`src/rtl/mem_ctrl_pkg.sv`:
```
// Shared types and constants for the asynchronous-handshake memory controller.
package mem_ctrl_pkg;

    localparam int DEFAULT_AW = 16;
    localparam int DEFAULT_DW = 16;

    // Memory RW pin encoding
    localparam logic RW_READ  = 1'b1;
    localparam logic RW_WRITE = 1'b0;

    typedef enum logic [1:0] {
        IDLE,
        SETUP,
        STROBE,
        RELEASE
    } state_t;

endpackage

```
`src/rtl/mfc_sync.sv`:
```
// Two-flop synchroniser for asynchronous handshake inputs (MFC and similar).
module mfc_sync #(
    parameter int W = 1
) (
    input  logic         clk,
    input  logic         reset,
    input  logic [W-1:0] d,
    output logic [W-1:0] q
);

    logic [W-1:0] meta;

    // Resample the asynchronous input twice; both stages clear to 0 on reset.
    always_ff @(posedge clk or posedge reset) begin
        if (reset) begin
            meta <= '0;
            q    <= '0;
        end else begin
            // NOTE: non-blocking assignments let both stages sample the old values
            // on the same edge, which is what makes this a two-stage shift.
            meta <= d;
            q    <= meta;
        end
    end

endmodule

```
`src/rtl/mem_arbiter.sv`:
```
// Two-port round-robin arbiter and EN/RW/MFC handshake sequencer for the
// asynchronous memory. Port 0 is instruction fetch, port 1 is load/store.
module mem_arbiter
    import mem_ctrl_pkg::*;
#(
    parameter int AW      = DEFAULT_AW,
    parameter int DW      = DEFAULT_DW,
    parameter int TIMEOUT = 64
) (
    input  logic          clk,
    input  logic          reset,
    input  logic          req0,
    input  logic          req1,
    input  logic          rw0,
    input  logic          rw1,
    input  logic [AW-1:0] addr0,
    input  logic [AW-1:0] addr1,
    input  logic [DW-1:0] wdata0,
    input  logic [DW-1:0] wdata1,
    output logic          done0,
    output logic          done1,
    output logic          err,
    output logic [DW-1:0] rdata,
    output logic          busy,
    output logic          mem_en,
    output logic          mem_rw,
    output logic [AW-1:0] mem_addr,
    output logic [DW-1:0] mem_wdata,
    input  logic [DW-1:0] mem_rdata,
    input  logic          mem_mfc
);

    localparam int CW = $clog2(TIMEOUT + 1);
    // The counter holds the number of completed cycles in the current state,
    // so a value of TIMEOUT-1 means this is the TIMEOUT-th cycle spent there.
    localparam logic [CW-1:0] CNT_LAST = CW'(TIMEOUT - 1);

    state_t        state, state_next;
    logic [CW-1:0] cnt;
    logic          cnt_hit;
    logic          mfc_s;
    logic          gnt;       // port currently / most recently granted
    logic          err_flag;  // strobe phase timed out

    logic          do_grant;
    logic          grant_port;
    logic          do_capture;
    logic          strobe_timeout;
    logic          do_finish;
    logic          fin_err;

    mfc_sync #(.W(1)) u_mfc_sync (
        .clk   (clk),
        .reset (reset),
        .d     (mem_mfc),
        .q     (mfc_s)
    );

    assign cnt_hit = (cnt == CNT_LAST);
    assign busy    = (state != IDLE);

    // State register.
    always_ff @(posedge clk or posedge reset) begin
        if (reset) state <= IDLE;
        else       state <= state_next;
    end

    // Next-state logic, arbitration and per-cycle control strobes.
    always_comb begin
        // NOTE: every output of this block gets a default first so no path
        // leaves a signal unassigned, which would infer a latch.
        state_next     = state;
        do_grant       = 1'b0;
        grant_port     = gnt;
        do_capture     = 1'b0;
        strobe_timeout = 1'b0;
        do_finish      = 1'b0;
        fin_err        = 1'b0;
        unique case (state)
            IDLE: begin
                if (req0 || req1) begin
                    do_grant   = 1'b1;
                    // On a tie the port not granted last wins; otherwise the lone requester.
                    grant_port = (req0 && req1) ? ~gnt : req1;
                    state_next = SETUP;
                end
            end
            SETUP: state_next = STROBE;
            STROBE: begin
                if (mfc_s) begin
                    do_capture = 1'b1;
                    state_next = RELEASE;
                end else if (cnt_hit) begin
                    strobe_timeout = 1'b1;
                    state_next     = RELEASE;
                end
            end
            RELEASE: begin
                if (!mfc_s) begin
                    do_finish  = 1'b1;
                    fin_err    = err_flag;
                    state_next = IDLE;
                end else if (cnt_hit) begin
                    do_finish  = 1'b1;
                    fin_err    = 1'b1;
                    state_next = IDLE;
                end
            end
            default: state_next = IDLE;
        endcase
    end

    // Memory pins, timeout counter, captured read data and completion pulses.
    always_ff @(posedge clk or posedge reset) begin
        if (reset) begin
            mem_en    <= 1'b0;
            mem_rw    <= RW_READ;
            mem_addr  <= '0;
            mem_wdata <= '0;
            rdata     <= '0;
            cnt       <= '0;
            gnt       <= 1'b1;  // "port 1 went last" so port 0 wins the first tie
            err_flag  <= 1'b0;
            done0     <= 1'b0;
            done1     <= 1'b0;
            err       <= 1'b0;
        end else begin
            mem_en <= (state_next == STROBE);
            done0  <= 1'b0;
            done1  <= 1'b0;
            err    <= 1'b0;

            if ((state_next == STROBE || state_next == RELEASE) && state_next != state)
                cnt <= '0;
            else if (!cnt_hit)
                cnt <= cnt + CW'(1);

            if (do_grant) begin
                gnt       <= grant_port;
                mem_rw    <= grant_port ? rw1    : rw0;
                mem_addr  <= grant_port ? addr1  : addr0;
                mem_wdata <= grant_port ? wdata1 : wdata0;
                rdata     <= '0;
                err_flag  <= 1'b0;
            end

            if (do_capture && mem_rw == RW_READ)
                rdata <= mem_rdata;

            if (strobe_timeout) begin
                err_flag <= 1'b1;
                rdata    <= '0;
            end

            if (do_finish) begin
                done0 <= ~gnt;
                done1 <= gnt;
                err   <= fin_err;
            end
        end
    end

endmodule

```
`config.mk`:
```
export PLATFORM = asap7
export DESIGN_NAME = mem_arbiter
export DESIGN_NICKNAME = d
export VERILOG_FILES = /design/src/rtl/mem_ctrl_pkg.sv /design/src/rtl/mfc_sync.sv /design/src/rtl/mem_arbiter.sv
export SDC_FILE = /design/constraint.sdc
export NUM_CORES = 1
export LEC_CHECK = 0
export CAP_MARGIN = 15
export CORE_ASPECT_RATIO = 0.7
export CORE_MARGIN = 0.5
export CORE_UTILIZATION = 57
export CORNER = TC
export DETAILED_ROUTE_END_ITERATION = 10
export DONT_BUFFER_PORTS = 1
export PLACE_DENSITY = 0.78
export SLEW_MARGIN = 20
export SYNTH_ARGS = -nofsm -noshare
export SYNTH_HDL_FRONTEND = slang
export SYNTH_SLANG_ARGS = --single-unit
```
`constraint.sdc`:
```
# times in ps, capacitances in fF
create_clock -name clk -period 290 [get_ports clk]
set_input_delay 29 -clock clk [delete_from_list [all_inputs] [get_ports clk]]
set_output_delay 29 -clock clk [all_outputs]
set_load 5 [all_outputs]
```
`asap7_excerpts/config.mk`:
```
# Some lines of asap7/config.mk
# A value set with ?= is a default, which the design's own settings replace.
export DONT_USE_CELLS          = *x1p*_ASAP7* *xp*_ASAP7*
export DONT_USE_CELLS          += SDF* ICG*
export MIN_ROUTING_LAYER       ?= M2
export MIN_CLK_ROUTING_LAYER   ?= M4
export MAX_ROUTING_LAYER       ?= M7
```
`asap7_excerpts/tech.lef`:
```
# Some lines of asap7/lef/asap7_tech_1x_201209.lef
LAYER M2
  TYPE ROUTING ;
  DIRECTION HORIZONTAL ;
  WIDTH 0.018 ;
  PITCH 0.045 0.036 ;
END M2
LAYER M3
  TYPE ROUTING ;
  DIRECTION VERTICAL ;
  PITCH 0.036 ;
  WIDTH 0.018 ;
END M3
LAYER M4
  TYPE ROUTING ;
  DIRECTION HORIZONTAL ;
  PITCH 0.048 ;
  WIDTH 0.024 ;
END M4
LAYER M5
  TYPE ROUTING ;
  DIRECTION VERTICAL ;
  PITCH 0.048 ;
  WIDTH 0.024 ;
END M5
LAYER M6
  TYPE ROUTING ;
  DIRECTION HORIZONTAL ;
  PITCH 0.064 ;
  WIDTH 0.032 ;
END M6
LAYER M7
  TYPE ROUTING ;
  DIRECTION VERTICAL ;
  PITCH 0.064 ;
  WIDTH 0.032 ;
  TYPE ROUTING ;
  DIRECTION VERTICAL ;
END M7
# Some lines of asap7/lef/asap7sc7p5t_28_R_1x_220121a.lef
SITE asap7sc7p5t
  CLASS CORE ;
  SIZE 0.054 BY 0.270 ;
END asap7sc7p5t
```
`asap7_excerpts/setRC.tcl`:
```
# Some lines of asap7/setRC.tcl
# kohm/um and fF/um, for estimates until the routed wires are extracted.
set_layer_rc -layer M2 -resistance 4.62311E-02 -capacitance 1.84542E-01
set_layer_rc -layer M3 -resistance 3.63251E-02 -capacitance 1.53955E-01
set_layer_rc -layer M4 -resistance 2.03083E-02 -capacitance 1.89434E-01
set_layer_rc -layer M5 -resistance 1.93005E-02 -capacitance 1.71593E-01
set_layer_rc -layer M6 -resistance 1.18619E-02 -capacitance 1.76146E-01
set_layer_rc -layer M7 -resistance 1.25311E-02 -capacitance 1.47030E-01
set_wire_rc -signal -resistance 3.23151E-02 -capacitance 1.73323E-01
set_wire_rc -clock -resistance 5.13971E-02 -capacitance 1.44549E-01
```
`asap7_excerpts/cells.lib`:
```
/* An excerpt, not the whole library; the values are those that the flow read. It holds, for a
   selection of cell families, the type with the most total area after synthesis (run 1). Some cells
   of the worst setup path after synthesis (run 1) are included. Delay tables are given for some
   arcs of that path. Of an arc's conditions, only those that set its delay on the path are kept.
   Further tables are examples, with their first few index points only. Units and nominal
   conditions, the same in each file, are given once. Everything else is left out. */
/* asap7/lib/NLDM/asap7sc7p5t_AO_RVT_TT_nldm_211120.lib.gz */
library (asap7sc7p5t_AO_RVT_TT_nldm_211120) {
  delay_model : table_lookup;
  capacitive_load_unit (1,ff);
  leakage_power_unit : "1pW";
  time_unit : "1ps";
  voltage_unit : "1V";
  nom_temperature : 25;
  nom_voltage : 0.7;
  operating_conditions (PVT_0P7V_25C) {
    process : 1;
    temperature : 25;
    voltage : 0.7;
  }
  cell (AO21x1_ASAP7_75t_R) {
    area : 0.08748;
    leakage_power () {
      value : 121.333;
    }
    pin (Y) {
      direction : output;
      function : "(A1 * A2) + (B)";
      max_capacitance : 46.08;
    }
    pin (A1) {
      direction : input;
      capacitance : 0.556025;
      rise_capacitance : 0.556025;
      fall_capacitance : 0.547479;
    }
    pin (A2) {
      direction : input;
      capacitance : 0.57002;
      rise_capacitance : 0.57002;
      fall_capacitance : 0.56961;
    }
    pin (B) {
      direction : input;
      capacitance : 0.570737;
      rise_capacitance : 0.56451;
      fall_capacitance : 0.570737;
    }
  }
}
/* asap7/lib/NLDM/asap7sc7p5t_OA_RVT_TT_nldm_211120.lib.gz */
library (asap7sc7p5t_OA_RVT_TT_nldm_211120) {
  lu_table_template (delay_template_7x7_x1) {
    variable_1 : input_net_transition;
    variable_2 : total_output_net_capacitance;
  }
  power_lut_template (power_template_7x7_x1) {
    variable_1 : input_transition_time;
    variable_2 : total_output_net_capacitance;
  }
  cell (OA22x2_ASAP7_75t_R) {
    area : 0.1458;
    leakage_power () {
      value : 190.833;
    }
    pin (Y) {
      direction : output;
      function : "(A1 * B1) + (A1 * B2) + (A2 * B1) + (A2 * B2)";
      max_capacitance : 92.16;
      timing () {
        related_pin : "A1";
        timing_sense : positive_unate;
        timing_type : combinational;
        when : "(!A2 * B1 * !B2)";
        cell_rise (delay_template_7x7_x1) {
          index_1 ("5, 10, 20, 40, 80, 160, 320");
          index_2 ("1.44, 2.88, 5.76, 11.52, 23.04, 46.08, 92.16");
          values ( \
            "22.0753, 25.7832, 32.1663, 43.9555, 66.8974, 112.481, 203.478", \
            "23.5744, 27.2703, 33.6577, 45.454, 68.4011, 113.988, 204.988", \
            "26.9559, 30.6423, 37.0179, 48.8068, 71.7548, 117.35, 208.345", \
            "32.7107, 36.4427, 42.8268, 54.6383, 77.6003, 123.206, 214.214", \
            "40.8247, 44.6049, 51.0595, 62.9626, 86.0437, 131.602, 222.637", \
            "51.9575, 55.9365, 62.5234, 74.369, 97.4121, 143.147, 234.226", \
            "66.0461, 70.452, 77.4916, 89.453, 112.303, 157.924, 249.388" \
          );
        }
      }
      internal_power () {
        related_pin : "B2";
        when : "(!A1 * A2 * !B1)";
        rise_power (power_template_7x7_x1) {
          index_1 ("5, 10");
          index_2 ("1.44, 2.88, 5.76");
          values ( \
            "0.167214, 0.175351, 0.183737", \
            "0.16386, 0.17169, 0.180219" \
          );
        }
      }
    }
    pin (A1) {
      direction : input;
      capacitance : 0.547235;
      rise_capacitance : 0.540577;
      fall_capacitance : 0.547235;
    }
    pin (A2) {
      direction : input;
      capacitance : 0.585863;
      rise_capacitance : 0.585863;
      fall_capacitance : 0.585277;
    }
    pin (B1) {
      direction : input;
      capacitance : 0.500152;
      rise_capacitance : 0.500072;
      fall_capacitance : 0.500152;
    }
    pin (B2) {
      direction : input;
      capacitance : 0.554659;
      rise_capacitance : 0.554659;
      fall_capacitance : 0.547861;
    }
  }
}
/* asap7/lib/NLDM/asap7sc7p5t_SEQ_RVT_TT_nldm_220123.lib */
library (asap7sc7p5t_SEQ_RVT_TT_nldm_220123) {
  power_lut_template (passive_power_template_7x1) {
    variable_1 : input_transition_time;
  }
  cell (DFFASRHQNx1_ASAP7_75t_R) {
    area : 0.37908;
    leakage_power () {
      value : 288.555;
    }
    pin (QN) {
      direction : output;
      function : "IQN";
      max_capacitance : 46.08;
    }
    pin (CLK) {
      direction : input;
      capacitance : 0.462899;
      rise_capacitance : 0.462899;
      fall_capacitance : 0.461096;
      internal_power () {
        when : "(!D * !RESETN * !SETN * !QN)";
        rise_power (passive_power_template_7x1) {
          index_1 ("5, 10, 20");
          values ( \
            "0.267014, 0.264108, 0.259228" \
          );
        }
      }
    }
    pin (D) {
      direction : input;
      capacitance : 0.561679;
      rise_capacitance : 0.561679;
      fall_capacitance : 0.558755;
    }
    pin (RESETN) {
      direction : input;
      capacitance : 0.73979;
      rise_capacitance : 0.73979;
      fall_capacitance : 0.737324;
    }
    pin (SETN) {
      direction : input;
      capacitance : 1.07945;
      rise_capacitance : 1.07724;
      fall_capacitance : 1.07945;
    }
    ff (IQN,IQNN) {
      clear : "!SETN";
      clocked_on : "CLK";
      next_state : "!D";
      preset : "!RESETN";
    }
  }
}
/* asap7/lib/NLDM/asap7sc7p5t_SIMPLE_RVT_TT_nldm_211120.lib.gz */
library (asap7sc7p5t_SIMPLE_RVT_TT_nldm_211120) {
  lu_table_template (delay_template_7x7_x1) {
    variable_1 : input_net_transition;
    variable_2 : total_output_net_capacitance;
  }
  cell (NAND2x1_ASAP7_75t_R) {
    area : 0.08748;
    pin (Y) {
      direction : output;
      function : "(!A) + (!B)";
      max_capacitance : 46.08;
      timing () {
        related_pin : "A";
        timing_sense : negative_unate;
        timing_type : combinational;
        cell_rise (delay_template_7x7_x1) {
          index_1 ("5, 10, 20, 40, 80, 160, 320");
          index_2 ("0.72, 1.44, 2.88, 5.76, 11.52, 23.04, 46.08");
          values ( \
            "10.3771, 13.3413, 19.1228, 30.5845, 53.379, 98.8811, 189.833", \
            "12.0925, 15.154, 20.9162, 32.3863, 55.2153, 100.62, 191.583", \
            "15.7507, 18.7545, 24.5881, 36.0576, 58.8838, 104.254, 195.214", \
            "21.3315, 25.3203, 32.1452, 43.7216, 66.2966, 111.945, 202.613", \
            "29.1912, 34.8475, 43.9521, 58.3469, 81.6269, 126.7, 217.199", \
            "40.4332, 48.1528, 60.5689, 80.4883, 110.823, 157.212, 247.532", \
            "57.4361, 67.6185, 84.5849, 111.54, 153.242, 214.379, 309.309" \
          );
        }
      }
    }
    pin (A) {
      direction : input;
      capacitance : 0.990183;
      rise_capacitance : 0.990183;
      fall_capacitance : 0.953971;
    }
    pin (B) {
      direction : input;
      capacitance : 0.990331;
      rise_capacitance : 0.988843;
      fall_capacitance : 0.990331;
    }
  }
}
```
; Word level (Yosys, flattened, before mapping)
; Index checks and enable logic that the tools add are counted.
; Widths: inputs -> output; s select.
[word_totals]
register_bits = 66
in_bits = 87
out_inout_bits = 54
[op_classes]
addsub = 1
n_eq_ne = 8
mux = 33
n_bitwise = 1
reduce_logical = 9
[ops]
columns = operator, n
row1 = $mux 16, 5
row2 = $mux 1, 20
row3 = $mux 7, 2
row4 = $mux 2, 5
row5 = $eq 2x2->1 const B, 4
row6 = $pmux 2 s4, 1
row7 = $add 7x1->7 const B, 1
row8 = $eq 7x6->1 const B, 1
row9 = $reduce_bool 2->1, 2
row10 = $logic_and 1x1->1, 3
row11 = $reduce_bool 3->1, 1
row12 = $eq 2x1->1 const B, 1
row13 = $logic_not 2->1, 1
row14 = $logic_or 1x1->1, 2
row15 = $ne 2x1->1 const B, 1
row16 = $ne 2x2->1, 1
row17 = $not 1->1, 1

; Longest topological paths before layout
; Gate-level depths: netlist (run 1).
[logic_depth]
ltp_word = 8
mapped_depth = 7
ltp_nobuf = 4

; Hierarchy
; Synthesis (run 1) repeated with hierarchy kept, for this count alone.
[hier_totals]
hier_cells = 368
hier_area_um2 = 52.430
[modules_own_cells]
columns = module, instances, cells_per_inst, area_each_um2, seq_area_each_um2
row1 = mem_arbiter, 1, 362, 51.409, 24.261
row2 = mfc_sync, 1, 6, 1.021, 0.758

; Worst setup path after synthesis (run 1)
; OpenSTA, ideal clock, no wires.
[synth_path]
path_type = register -> register
start = register state[1]
end = register mem_wdata[0]
setup_time_ps = 18.9
arrival_ps = 240.9
setup_slack_ps = 30.2
stages_incl_launch_ff = 7
path_buffers = 2
synth_period_minus_slack_ps = 259.8
path_cell_list = DFFASRHQNx1 -> BUFx3 -> NAND2x1 -> OA22x2 -> BUFx2 -> AO21x1 -> OA22x2
[synth_between]
elab_chain_cells = 3
elab_cells_between_ends = 4
cone_classes = 3 x mux / 1 x reduce/logical
[synth_rtl]
columns = element, line_no
row1 = from (decl), mem_arbiter.sv:38  ; state_t state, state_next;
row2 = from (signal assigned), mem_arbiter.sv:65  ; else state <= state_next;
row3 = $logic_not 2->1 (*), mem_arbiter.sv:79  ; unique case (state)
row4 = $mux 1, mem_arbiter.sv:79
row5 = $mux 16, mem_arbiter.sv:142  ; mem_wdata <= grant_port ? wdata1 : wdata0;
row6 = to (signal assigned), mem_arbiter.sv:142
row7 = to (decl), mem_arbiter.sv:28  ; output logic [DW-1:0] mem_wdata,
; Every way passes the cells marked *; elsewhere a longest branch is shown, timed or not.
; A chain may end at the register's enable or synchronous reset.

; Worst setup path in the final report (run 1)
[layout_path]
start = register cnt[5]
end = register rdata[6]
[layout_between]
elab_chain_cells = 5
elab_cells_between_ends = 6
cone_classes = 1 x eq/ne / 4 x mux / 1 x reduce/logical
[layout_rtl]
columns = element, line_no
row1 = from (decl), mem_arbiter.sv:39  ; logic [CW-1:0] cnt;
row2 = from (signal assigned), mem_arbiter.sv:136  ; cnt <= cnt + CW'(1);
row3 = $eq 7x6->1 (*), mem_arbiter.sv:59  ; assign cnt_hit = (cnt == CNT_LAST);
row4 = $mux 1 (*), mem_arbiter.sv:93  ; end else if (cnt_hit) begin
row5 = $mux 1 (*), mem_arbiter.sv:90  ; if (mfc_s) begin
row6 = $mux 1 (*), mem_arbiter.sv:79
row7 = $reduce_bool 3->1 (no source line) or $mux 16 (tied branches), --
row8 = to (signal assigned), mem_arbiter.sv:148  ; rdata <= mem_rdata;
row9 = to (decl), mem_arbiter.sv:23  ; output logic [DW-1:0] rdata,
; Marks and branches as above.

; The excerpt's cells in the synthesized netlist (run 1)
[synth_cell_usage]
columns = lib_cell, n, area_um2
row1 = DFFASRHQNx1, 66, 25.019
row2 = OA22x2, 34, 4.957
row3 = AO21x1, 38, 3.324
row4 = NAND2x1, 5, 0.437
row5 = other types (23), 175, 14.216
row6 = all cells, 318, 47.954

; Cell delays on the worst setup path before layout (run 1)
; OpenSTA, ideal clock, no wires.
[synth_path_start]
path_type = register -> register
launch_clock_arrival_ps = 0.0
[synth_path_arcs]
columns = lib_cell, arc, edges, input_slew_ps, output_load_fF, arc_delay_ps, out_arrival_ps
row1 = DFFASRHQNx1, CLK->QN, rise->fall, 0.0, 0.63, 49.9, 49.9
row2 = BUFx3, A->Y, fall->fall, 20.4, 5.53, 27.8, 77.7
row3 = NAND2x1, A->Y, fall->rise, 17.1, 7.55, 42.1, 119.8
row4 = OA22x2, A1->Y, rise->rise, 72.9, 3.88, 45.4, 165.2
row5 = BUFx2, A->Y, rise->rise, 23.6, 5.75, 32.5, 197.7
row6 = AO21x1, A2->Y, rise->rise, 29.0, 0.55, 22.3, 220.0
row7 = OA22x2, B2->Y, rise->rise, 10.1, 0.56, 20.9, 240.9
[synth_capture]
arrival_ps = 240.9
required_ps = 271.1
setup_slack_ps = 30.2

==> impl_table.tex, run 1 <==
\begin{tabular}{lr}
\hline
Metric & Value \\
\hline
\multicolumn{2}{l}{\textbf{Logic synthesis}} \\
Cell Area, Synth & 48.0 um\^{}2 \\
Synth top area share & 52.2\% \\
Average size of a mapped cell & 0.151 um\^{}2 \\
Proportion of synthesized flip-flops having asynchronous set or reset & 100\% \\
Number of distinct library cell variants in the gate-level netlist after synthesis & 27 \\
Share of the yosys chip area belonging to registers & 52.2\% \\
YS warnings & 1 \\
Synth top area cells & DFFASRHQNx1 (52\%), OA22x2 (10\%), OA21x2 (7.0\%) \\
Main synth FF type & DFFASRHQNx1 \\
Register bit total from synthesis & 66 \\
Largest area contributor in the netlist & DFFASRHQNx1 \\
Synthesized instance count & 318 \\
\multicolumn{2}{l}{\textbf{Clocking}} \\
Number of resized instances in the post-cts repair step & 0 \\
Number of hold-repair buffers added at the cts stage & 101 \\
Root buffer cell & BUFx4 \\
Clock-pin slew reported for the worst setup and hold paths after clock tree synthesis & 24 ps \\
Clock tree from TritonCTS & built \\
Total setup buffers inserted after CTS & 0 \\
Num CTS Buffers & 9 \\
Skew-Pair Late Insertion Delay & about 62 ps \\
Maximum number of buffers from clock root to sink & 2 \\
Num Clock Sinks & 66 \\
Count of H-tree levels built during CTS & 3 \\
\multicolumn{2}{l}{\textbf{Placement}} \\
Number of placed cells counting well taps & between 400 and 500 \\
Routability Congestion & between 0.5 and 0.6 \\
Number of buffers inserted by port buffering & 0 \\
Half-perimeter wire length of the detailed placement result & 684 um \\
\multicolumn{2}{l}{\textbf{Finish}} \\
Final nets & 582 \\
Area Growth Syn to Fin & 28.9\% \\
Count of non-filler cells in the finished layout & 556 \\
Area used by sequential logic in the layout & 25.0 um\^{}2 \\
Share of cells above drive strength 1 & 45.0\% \\
Footprint of the multi-input gates & 18.3 um\^{}2 \\
Antenna diodes & 0 \\
Fillcell total & about 430 \\
\multicolumn{2}{l}{\textbf{Power and ir drop}} \\
Combinational cell fraction of total power & 55.7\% \\
Pwr per Cell Area & 24500 nW/um\^{}2 \\
Switching share of power & 41.7\% \\
Power dissipated by switching net loads & between 600 and 700 uW \\
Leakage power & roughly 0.042 uW \\
Max rail drop VDD & 9.68 mV \\
Clock Power Share & between 10\% and 20\% \\
Flop pwr share & between 30\% and 40\% \\
Internal & 882 uW \\
\multicolumn{2}{l}{\textbf{Worst setup path}} \\
Setup crit start kind & flip-flop \\
Maximum fanout along the worst path & 16 \\
Worst Setup Path Type & reg2reg \\
CP Data Arrival Time & between 300 and 400 ps \\
WP data required & 349 ps \\
Capturing element type of the critical path & flip-flop \\
\multicolumn{2}{l}{\textbf{GRT}} \\
GR M4 Demand/Resource & 5.79\% \\
M2 track demand over resource & 28.6\% \\
Residual overflow from global routing & 0 \\
M3 capacity usage during global routing & 24.5\% \\
Most Crowded Layer GR & M2 \\
Wire length of the first global-routing pass & approximately 1.7 mm \\
Global router's overall resource usage & 12.8\% \\
Number of global-route vias before repair & roughly 3.6k \\
Largest net degree at the start of global routing & 35 \\
\multicolumn{2}{l}{\textbf{Detailed routing}} \\
WL per Instance & 1.94 um \\
Via count normalized by instance count & 6.85 \\
Wire length reported by the detailed router & 1.08 mm \\
Antenna-violating nets left & 0 \\
Number of DRC violations after detailed routing & 0 \\
Violation count after the first detailed-routing iteration & 67 \\
Overall via count from detail\_route & 3809 \\
1st-pass router iterations & 4 \\
\multicolumn{2}{l}{\textbf{STA}} \\
Final setup TNS & 0 ps \\
Total count of max-transition violations in the final report & 0 \\
Maximum frequency from static timing analysis & 3640 MHz \\
Period utilisation layout & a little over nine tenths \\
Final worst path period need & 275 ps \\
Max\_slew headroom & 69.0\% \\
Actual slew at the worst max-slew pin & around 100 ps \\
Final number of setup-violating endpoints & 0 \\
Final Hold Violating Endpoints & 0 \\
RSZ-0062 raised after global routing & no \\
Clock Skew & 3.73 ps \\
\multicolumn{2}{l}{\textbf{Floorplanning}} \\
I/O pin count & 141 \\
Cell Rows & 28 \\
Initial standard-cell utilization of the core & between 50\% and 60\% \\
Die width & 12.0 um \\
Die H & 8.67 um \\
Placeable core region & between 80 and 90 um\^{}2 \\
Die ar. & between 100 and 150 um\^{}2 \\
\multicolumn{2}{l}{\textbf{Job}} \\
Max-cap violations & 0 \\
\multicolumn{2}{l}{\textbf{Status}} \\
Run status & finished clean \\
\multicolumn{2}{l}{\textbf{Min path}} \\
Kind of path behind the tightest hold check & in2async \\
\hline
\end{tabular}
## cell usage after synthesis, drive strengths merged (3+ instances only)
library cell   n
OA211          6
NAND2          5
BUF           22
AND3           3
OA22          34
INV           64
AND2           5
AO32          17
NOR2           6
OR3            3
OA21          33
AO21          39
DFFASRHQN     66
OAI21          3
## power by group through the flow
stage / Combinational [uW] / Sequential (uW) / Clock, uW
after floorplan: 637 / 466 / 0
after global placement: 687 / 467 / 0
after detailed placement: 693 / 468 / 0
after CTS: 831 / 461 / 210
after global routing: 872 / 466 / 218
final: 843 / 461 / 210
## sequential cells by signal, indices dropped and copies added, names as in the netlist
name / count
u_mfc_sync.q: 1
gnt: 1
err_flag: 1
state: 2
mem_rw: 1
done0: 1
cnt: 7
mem_addr: 16
done1: 1
mem_en: 1
mem_wdata: 16
u_mfc_sync.meta: 1
rdata: 16
err: 1
## cell families after synthesis
logic type,Yosys count,synth area share (%)
flip-flops,66,52.2
AND/OR/NAND/NOR,27,5.26
XOR/XNOR,2,0.669
other,1,0.0912
AO/OA/AOI/OAI,136,32.2
buffers and inverters,86,9.64
## layout make-up
| type | instances | share of cell area, % |
|---|---|---|
| clock inverters | 4 | 0.590 |
| repair buffers | 123 | 15.0 |
| well taps | 56 | 2.64 |
| inverters | 64 | 4.55 |
| tie cells | 66 | 4.67 |
| flip-flops and latches | 66 | 40.5 |
| clock buffers | 12 | 2.48 |
| multi-input cells | 165 | 29.6 |
## critical path, cell delays in order, from the launching register on
cell and delay (ps):
DFFASRHQNx1 75, OR3x1 47, OR4x1 41, AO22x2 44, AO32x1 41, BUFx2 20
## layout by cell type, fill, tap and decap left out, types with 6 or more instances in the layout
master       Yosys  routed
BUFx2           15     105
DFFASRHQNx1     66      66
TIEHIx1          1      66
INVx1           64      63
AO21x1          38      38
OA22x2          34      34
OA21x2          33      33
AO32x1          17      17
BUFx3            5      17
BUFx4            0       9
NOR2x1           6       6
OA211x2          6       6
## per-layer routing
| layer | vias up | wire length [um] | part of all wire, % |
|---|---|---|---|
| M1 | 1382 | - | - |
| M2 | 1955 | 342 | 32 |
| M3 | 370 | 511 | 47 |
| M5 | 0 | 68 | 6.3 |
| M7 | - | 0 | 0 |
| M4 | 102 | 158 | 15 |
| M6 | 0 | 0 | 0 |
## final timing paths
kind	depth (start not counted)	slack [ps]	from	end
max in group asynchronous	3	236	reset	gnt$_DFFE_PP1P_
min in group clk	3	3	mem_rdata[3]	rdata[3]$_DFFE_PP0P_
worst min register to register	1	46	u_mfc_sync.meta$_DFF_PP0_	u_mfc_sync.q$_DFF_PP0_
worst max-delay path	5	15	cnt[5]$_DFFE_PP0P_	rdata[6]$_DFFE_PP0P_
worst min-delay path	3	2	reset	rdata[9]$_DFFE_PP0P_
worst max register to register	5	15	cnt[5]$_DFFE_PP0P_	rdata[6]$_DFFE_PP0P_
## per-stage QoR
step	worst slack [ps]	util, %	power, uW	hold WS, ps	area (um^2)
finish	15.0	74.9	1510	1.89	61.8
global route	11.3	74.9	1560	0.327	61.8
CTS	19.4	74.6	1500	-35.3	61.5
detailed placement	41.7	63.4	1160	18.7	52.3
global placement	43.0	63.4	1150	18.7	52.3
floorplan	6.55	-	1100	18.6	50.8
(Power assumes the default switching activity.)
==> run 2: changes to the inputs <==
--- a/config.mk
+++ b/config.mk
@@ -13,7 +13,6 @@
 export DETAILED_ROUTE_END_ITERATION = 10
 export DONT_BUFFER_PORTS = 1
 export PLACE_DENSITY = 0.78
-export SLEW_MARGIN = 20
 export SYNTH_ARGS = -nofsm -noshare
 export SYNTH_HDL_FRONTEND = slang
 export SYNTH_SLANG_ARGS = --single-unit
==> constraint.sdc (replaced) <==
# times in ps, capacitances in fF
create_clock -name clk -period 240 [get_ports clk]
set_input_delay 24 -clock clk [delete_from_list [all_inputs] [get_ports clk]]
set_output_delay 24 -clock clk [all_outputs]
set_load 5 [all_outputs]
==> impl_table.tex, run 2 (same netlist as run 1, synthesis figures left out) <==
\begin{tabular}{lr}
\hline
Metric & Value \\
\hline
\multicolumn{2}{l}{\textbf{Status}} \\
Run status & finished clean \\
\multicolumn{2}{l}{\textbf{Detailed routing}} \\
Violation count after the first detailed-routing iteration & 120 \\
M3 wire length & around 620 um \\
Overall via count from detail\_route & approximately 4.2k \\
Via count normalized by instance count & roughly 6.8 \\
1st-pass router iterations & 4 \\
Wire length reported by the detailed router & 1.23 mm \\
M4 WL post-DR & approximately 190 um \\
WL per Instance & 1.99 um \\
Wire length the detailed router placed on M2 & between 300 and 400 um \\
Antenna-violating nets left & 0 \\
Number of DRC violations after detailed routing & 0 \\
\multicolumn{2}{l}{\textbf{Floorplanning}} \\
Placeable core region & between 80 and 90 um\^{}2 \\
Die width & 12.0 um \\
Initial standard-cell utilization of the core & 58.2\% \\
Die H & a little under 9 um \\
Die ar. & 104 um\^{}2 \\
I/O pin count & approximately 140 \\
Cell Rows & 28 \\
\multicolumn{2}{l}{\textbf{Finish}} \\
Footprint of the multi-input gates & approximately 18 um\^{}2 \\
Final nets & $\sim$640 \\
Post-route cell area & 66.9 um\^{}2 \\
Final cell utilization of the core & 81.2\% \\
Antenna diodes & 0 \\
Fillcell total & roughly 320 \\
Area used by sequential logic in the layout & 25.0 um\^{}2 \\
Leading cell types in the layout, fill and taps excluded & BUFx2 (155), DFFASRHQNx1 (66), TIEHIx1 (66) \\
Biggest registers after layout & mem\_addr (16), mem\_wdata (16), rdata (16) \\
Area Growth Syn to Fin & 39.6\% \\
Most common cell after layout, fill and taps aside & BUFx2 \\
Share of cells above drive strength 1 & 51.3\% \\
\multicolumn{2}{l}{\textbf{Placement}} \\
Placed Area & 53.2 um\^{}2 \\
Routability Congestion & 0.536 \\
Half-perimeter wire length of the detailed placement result & 721 um \\
DP Worst Slack & -2.07 ps \\
Number of buffers inserted by port buffering & 0 \\
\multicolumn{2}{l}{\textbf{GRT}} \\
Wire length of the first global-routing pass & between 1.5 and 2 mm \\
Largest net degree at the start of global routing & 35 \\
Global router's overall resource usage & 13.3\% \\
Number of global-route vias before repair & 3706 \\
Residual overflow from global routing & 0 \\
\multicolumn{2}{l}{\textbf{Clocking}} \\
Clock-pin slew reported for the worst setup and hold paths after clock tree synthesis & 21 ps \\
Maximum number of buffers from clock root to sink & 2 \\
Count of H-tree levels built during CTS & 3 \\
Num CTS Buffers & 9 \\
Clock tree from TritonCTS & built \\
Num Clock Sinks & 66 \\
Root buffer cell & BUFx4 \\
Skew-Pair Late Insertion Delay & 61 ps \\
\multicolumn{2}{l}{\textbf{Worst setup path}} \\
Setup crit start kind & flip-flop \\
Maximum fanout along the worst path & 4 \\
Capturing element type of the critical path & flip-flop \\
CP Data Arrival Time & 283 ps \\
WP data required & 284 ps \\
Worst Setup Path Type & reg2reg \\
\multicolumn{2}{l}{\textbf{STA}} \\
Final Hold Violating Endpoints & 0 \\
RSZ-0062 raised after global routing & yes \\
Total count of max-transition violations in the final report & 0 \\
Final setup TNS & 0 ps \\
Period utilisation layout & 99.5\% \\
Clock Skew & 3.30 ps \\
Fin worst setup slack & 1.09 ps \\
Maximum frequency from static timing analysis & approximately 4200 MHz \\
Final worst path period need & 239 ps \\
Actual slew at the worst max-slew pin & between 100 and 150 ps \\
Post-Route Hold Slack & 1.87 ps \\
Final number of setup-violating endpoints & 0 \\
Max\_slew headroom & around 66\% \\
\multicolumn{2}{l}{\textbf{Power and ir drop}} \\
Leakage power & around 0.047 uW \\
Max rail drop VDD & 12.9 mV \\
Pwr per Cell Area & between 20000 and 30000 nW/um\^{}2 \\
\multicolumn{2}{l}{\textbf{Min path}} \\
Kind of path behind the tightest hold check & in2reg \\
\multicolumn{2}{l}{\textbf{Job}} \\
Max-cap violations & 0 \\
\hline
\end{tabular}
-- run 2: cell types whose count changed in the layout (fill, tap and decap cells not counted), sizes merged --
cell,previous run,this run
INV,68,67
BUF,135,196
AO22,1,2
-- run 2: where the power goes --
part	switching, uW	internal [uW]	leakage (uW)
Sequential	49.8	506	0.0115
Combinational	582	373	0.0331
Clock	116	131	0.00235
-- run 2: through the flow --
stage          std cells  total power [uW]
5_1_grt              617              1800
3_3_place_gp         442              1430
3_5_place_dp         442              1440
4_1_cts              560              1710
2_1_floorplan        383              1340
6_report             617              1760
-- run 2: worst paths after layout --
check | start | endpoint | slack (ps) | cells after the start
hold / removal | addr1[7] | mem_addr[7]$_DFFE_PP0P_ | 2 | 3
max in group asynchronous | reset | mem_wdata[15]$_DFFE_PP0P_ | 162 | 5
min in group asynchronous | reset | mem_rw$_DFFE_PP1P_ | 23 | 5
setup / recovery | state[0]$_DFF_PP0_ | cnt[3]$_DFFE_PP0P_ | 1 | 5
setup reg to reg | state[0]$_DFF_PP0_ | cnt[3]$_DFFE_PP0P_ | 1 | 5
hold reg to reg | u_mfc_sync.meta$_DFF_PP0_ | u_mfc_sync.q$_DFF_PP0_ | 46 | 1
-- run 2: per-layer routing --
layer	track usage (%)	vias to the layer above	share of wire, %
M1	-	1507	-
M5	3.95	0	5.0
M7	0	-	0
M2	30.4	2145	28
M3	25.9	470	51
M6	0	0	0
M4	5.75	104	16
-- run 2: layout make-up --
cell class              instances  share of cell area [%]
tie cells                      66                    4.31
clock buffers                  13                    2.46
flip-flops and latches         66                    37.4
repair buffers                183                    21.2
clock inverters                 3                   0.349
well taps                      56                    2.44
inverters                      64                    4.20
multi-input cells             166                    27.6
-- run 2: repair_timing --
action	4_1_cts	5_1_grt
endpoints found under the hold margin	75	43
setup buffers	1	2
setup endpoints to repair	16	33
pin swaps	3	8
resized for setup	0	2
cloned	0	1
hold buffers	101	54
-- run 2: worst max-delay path, cell delays in order, from the launching register on --
cell and delay (ps):
DFFASRHQNx1 75, BUFx3 31, XNOR2x2 40, AO31x2 24
XOR2x2 32, AND2x2 19
==> run 3: changes to the inputs <==
--- a/config.mk
+++ b/config.mk
@@ -6,7 +6,7 @@
 export NUM_CORES = 1
 export LEC_CHECK = 0
 export CAP_MARGIN = 15
-export CORE_ASPECT_RATIO = 0.7
+export CORE_ASPECT_RATIO = 0.9
 export CORE_MARGIN = 0.5
 export CORE_UTILIZATION = 57
 export CORNER = TC
==> impl_table.tex, run 3 (same netlist as run 1, synthesis figures left out) <==
\begin{tabular}{lr}
\hline
Metric & Value \\
\hline
\multicolumn{2}{l}{\textbf{Floorplanning}} \\
Die width & between 10 and 15 um \\
Placeable core region & 83.0 um\^{}2 \\
Die ar. & about 100 um\^{}2 \\
I/O pin count & 141 \\
Cell Rows & 32 \\
Die H & 9.70 um \\
Initial standard-cell utilization of the core & 57.7\% \\
\multicolumn{2}{l}{\textbf{Power and ir drop}} \\
Pwr per Cell Area & 25200 nW/um\^{}2 \\
Leakage power & 0.0503 uW \\
Max rail drop VDD & 9.61 mV \\
\multicolumn{2}{l}{\textbf{Clocking}} \\
Clock-pin slew reported for the worst setup and hold paths after clock tree synthesis & 37 ps \\
Clock tree from TritonCTS & built \\
Root buffer cell & BUFx2 \\
Maximum number of buffers from clock root to sink & 2 \\
Skew-Pair Late Insertion Delay & around 64 ps \\
Num CTS Buffers & 9 \\
Num Clock Sinks & 66 \\
Count of H-tree levels built during CTS & 3 \\
\multicolumn{2}{l}{\textbf{STA}} \\
Final number of setup-violating endpoints & 8 \\
Max\_slew headroom & between 60\% and 70\% \\
Period utilisation layout & 101\% \\
Final worst path period need & 242 ps \\
Total count of max-transition violations in the final report & 0 \\
Clock Skew & 6.67 ps \\
Post-Route Hold Slack & 9.39 ps \\
RSZ-0062 raised after global routing & yes \\
Final Hold Violating Endpoints & 0 \\
Fin worst setup slack & -2.08 ps \\
Actual slew at the worst max-slew pin & 113 ps \\
Maximum frequency from static timing analysis & between 4000 and 5000 MHz \\
\multicolumn{2}{l}{\textbf{Worst setup path}} \\
Worst setup path startpoint & state[0]\$\_DFF\_PP0\_ \\
Highest cell delay on the worst timing path & 79 ps \\
Series of cell instances along the critical path & AND3x2 > OA22x2 > BUFx6f > AO21x1 > OA22x2 \\
Cell seen most often among critical-path stages & OA22x2 \\
CP Data Arrival Time & 287 ps \\
Worst Setup Path Type & reg2reg \\
Maximum fanout along the worst path & 12 \\
Critical register-to-register path startpoint & state[0]\$\_DFF\_PP0\_ \\
Capturing element type of the critical path & flip-flop \\
Count of cells along the worst register-to-register path & 5 \\
Library cell contributing the largest single delay on the critical path & DFFASRHQNx1 \\
WP data required & between 200 and 300 ps \\
Setup crit start kind & flip-flop \\
\multicolumn{2}{l}{\textbf{Detailed routing}} \\
Via count normalized by instance count & 6.72 \\
WL per Instance & 2.06 um \\
Overall via count from detail\_route & approximately 4.5k \\
Violation count after the first detailed-routing iteration & 180 \\
Antenna-violating nets left & 0 \\
1st-pass router iterations & 4 \\
Number of DRC violations after detailed routing & 0 \\
Wire length reported by the detailed router & roughly 1.4 mm \\
\multicolumn{2}{l}{\textbf{Finish}} \\
Leading cell types in the layout, fill and taps excluded & BUFx2 (203), DFFASRHQNx1 (66), TIEHIx1 (66) \\
Most common cell after layout, fill and taps aside & BUFx2 \\
Antenna diodes & 0 \\
Biggest registers after layout & mem\_addr (16), mem\_wdata (16), rdata (16) \\
Area Growth Syn to Fin & 46.5\% \\
Post-route cell area & 70.2 um\^{}2 \\
Final cell utilization of the core & 84.6\% \\
Final nets & approximately 690 \\
Share of cells above drive strength 1 & 55.3\% \\
\multicolumn{2}{l}{\textbf{Status}} \\
Run status & complete, but fails checks \\
Failing checks & setup timing \\
\multicolumn{2}{l}{\textbf{Min path}} \\
Number of cells traversed by the worst hold path & 4 \\
HP Start & wdata1[2] \\
Kind of path behind the tightest hold check & in2reg \\
\multicolumn{2}{l}{\textbf{GRT}} \\
Global router's overall resource usage & between 10\% and 20\% \\
M2 track demand over resource & 27.5\% \\
Wire length of the first global-routing pass & around 1.8 mm \\
Largest net degree at the start of global routing & 35 \\
Most Crowded Layer GR & M3 \\
GR M4 Demand/Resource & 5.25\% \\
M3 capacity usage during global routing & 29.2\% \\
Number of global-route vias before repair & 3829 \\
Residual overflow from global routing & 0 \\
\multicolumn{2}{l}{\textbf{Placement}} \\
Number of buffers inserted by port buffering & 0 \\
Routability Congestion & 0.554 \\
DP Worst Slack & -1.06 ps \\
Placed Area & around 54 um\^{}2 \\
Half-perimeter wire length of the detailed placement result & 686 um \\
\multicolumn{2}{l}{\textbf{Job}} \\
Max-cap violations & 0 \\
\hline
\end{tabular}
## run 3: cell types whose count changed in the layout (fill, tap and decap cells not counted), sizes merged
cell / change
BUF: +41
INV: +2
## run 3: metal layers
| metal | routed length [um] | vias up |
|---|---|---|
| M2 | 343 | 2291 |
| M1 | - | 1593 |
| M4 | 201 | 107 |
| M7 | 0 | - |
| M5 | 76 | 0 |
| M3 | 752 | 495 |
| M6 | 0 | 0 |
## run 3: area by class of cell
class                           instances  area [um^2]
Clock buffer                           11         1.04
Clock inverter                          5        0.437
Fill cell                             311         12.8
Inverter                               64         2.81
Multi-Input combinational cell        166         18.6
Sequential cell                        66         25.0
Tap cell                               64         1.87
Tie cell                               66         2.89
Timing Repair Buffer                  226         17.6
## run 3: final timing paths
path / end / slack (ps)
setup / recovery: mem_addr[3]$_DFFE_PP0P_ / -2
hold / removal: mem_wdata[2]$_DFFE_PP0P_ / 9
setup reg to reg: mem_addr[3]$_DFFE_PP0P_ / -2
hold reg to reg: u_mfc_sync.q$_DFF_PP0_ / 48
max in group asynchronous: cnt[6]$_DFFE_PP0P_ / 163
min in group asynchronous: mem_rw$_DFFE_PP1P_ / 18
## run 3: critical path, delay by kind of cell (launching register included)
family,cells,cell delay [ps]
AOI/OAI and AO/OA,3,76
DFF,1,79
and+or+nand+nor,1,41
buffers and inverters,1,25
## run 3: repair_timing
action,4_1_cts,5_1_grt
hold buffers,101,91
gates resized for setup,1,11
setup endpoints to repair,17,39
setup buffers,2,2
cloned,1,3
pin swaps,2,25
endpoints found under the hold margin,77,37
## run 3: stage by stage
step / setup TNS (ps) / std cells / power, uW
final: -8.11 / 668 / 1770
after global routing: -66.2 / 668 / 1810
after CTS: 0 / 572 / 1680
after detailed placement: -1.77 / 452 / 1430
after global placement: 0 / 452 / 1430
after floorplan: -146 / 383 / 1340
## run 3: power breakdown
group	internal [uW]	total (uW)	switching, uW
clock network	79.0	204	125
logic	408	1010	601
registers	503	555	51.4
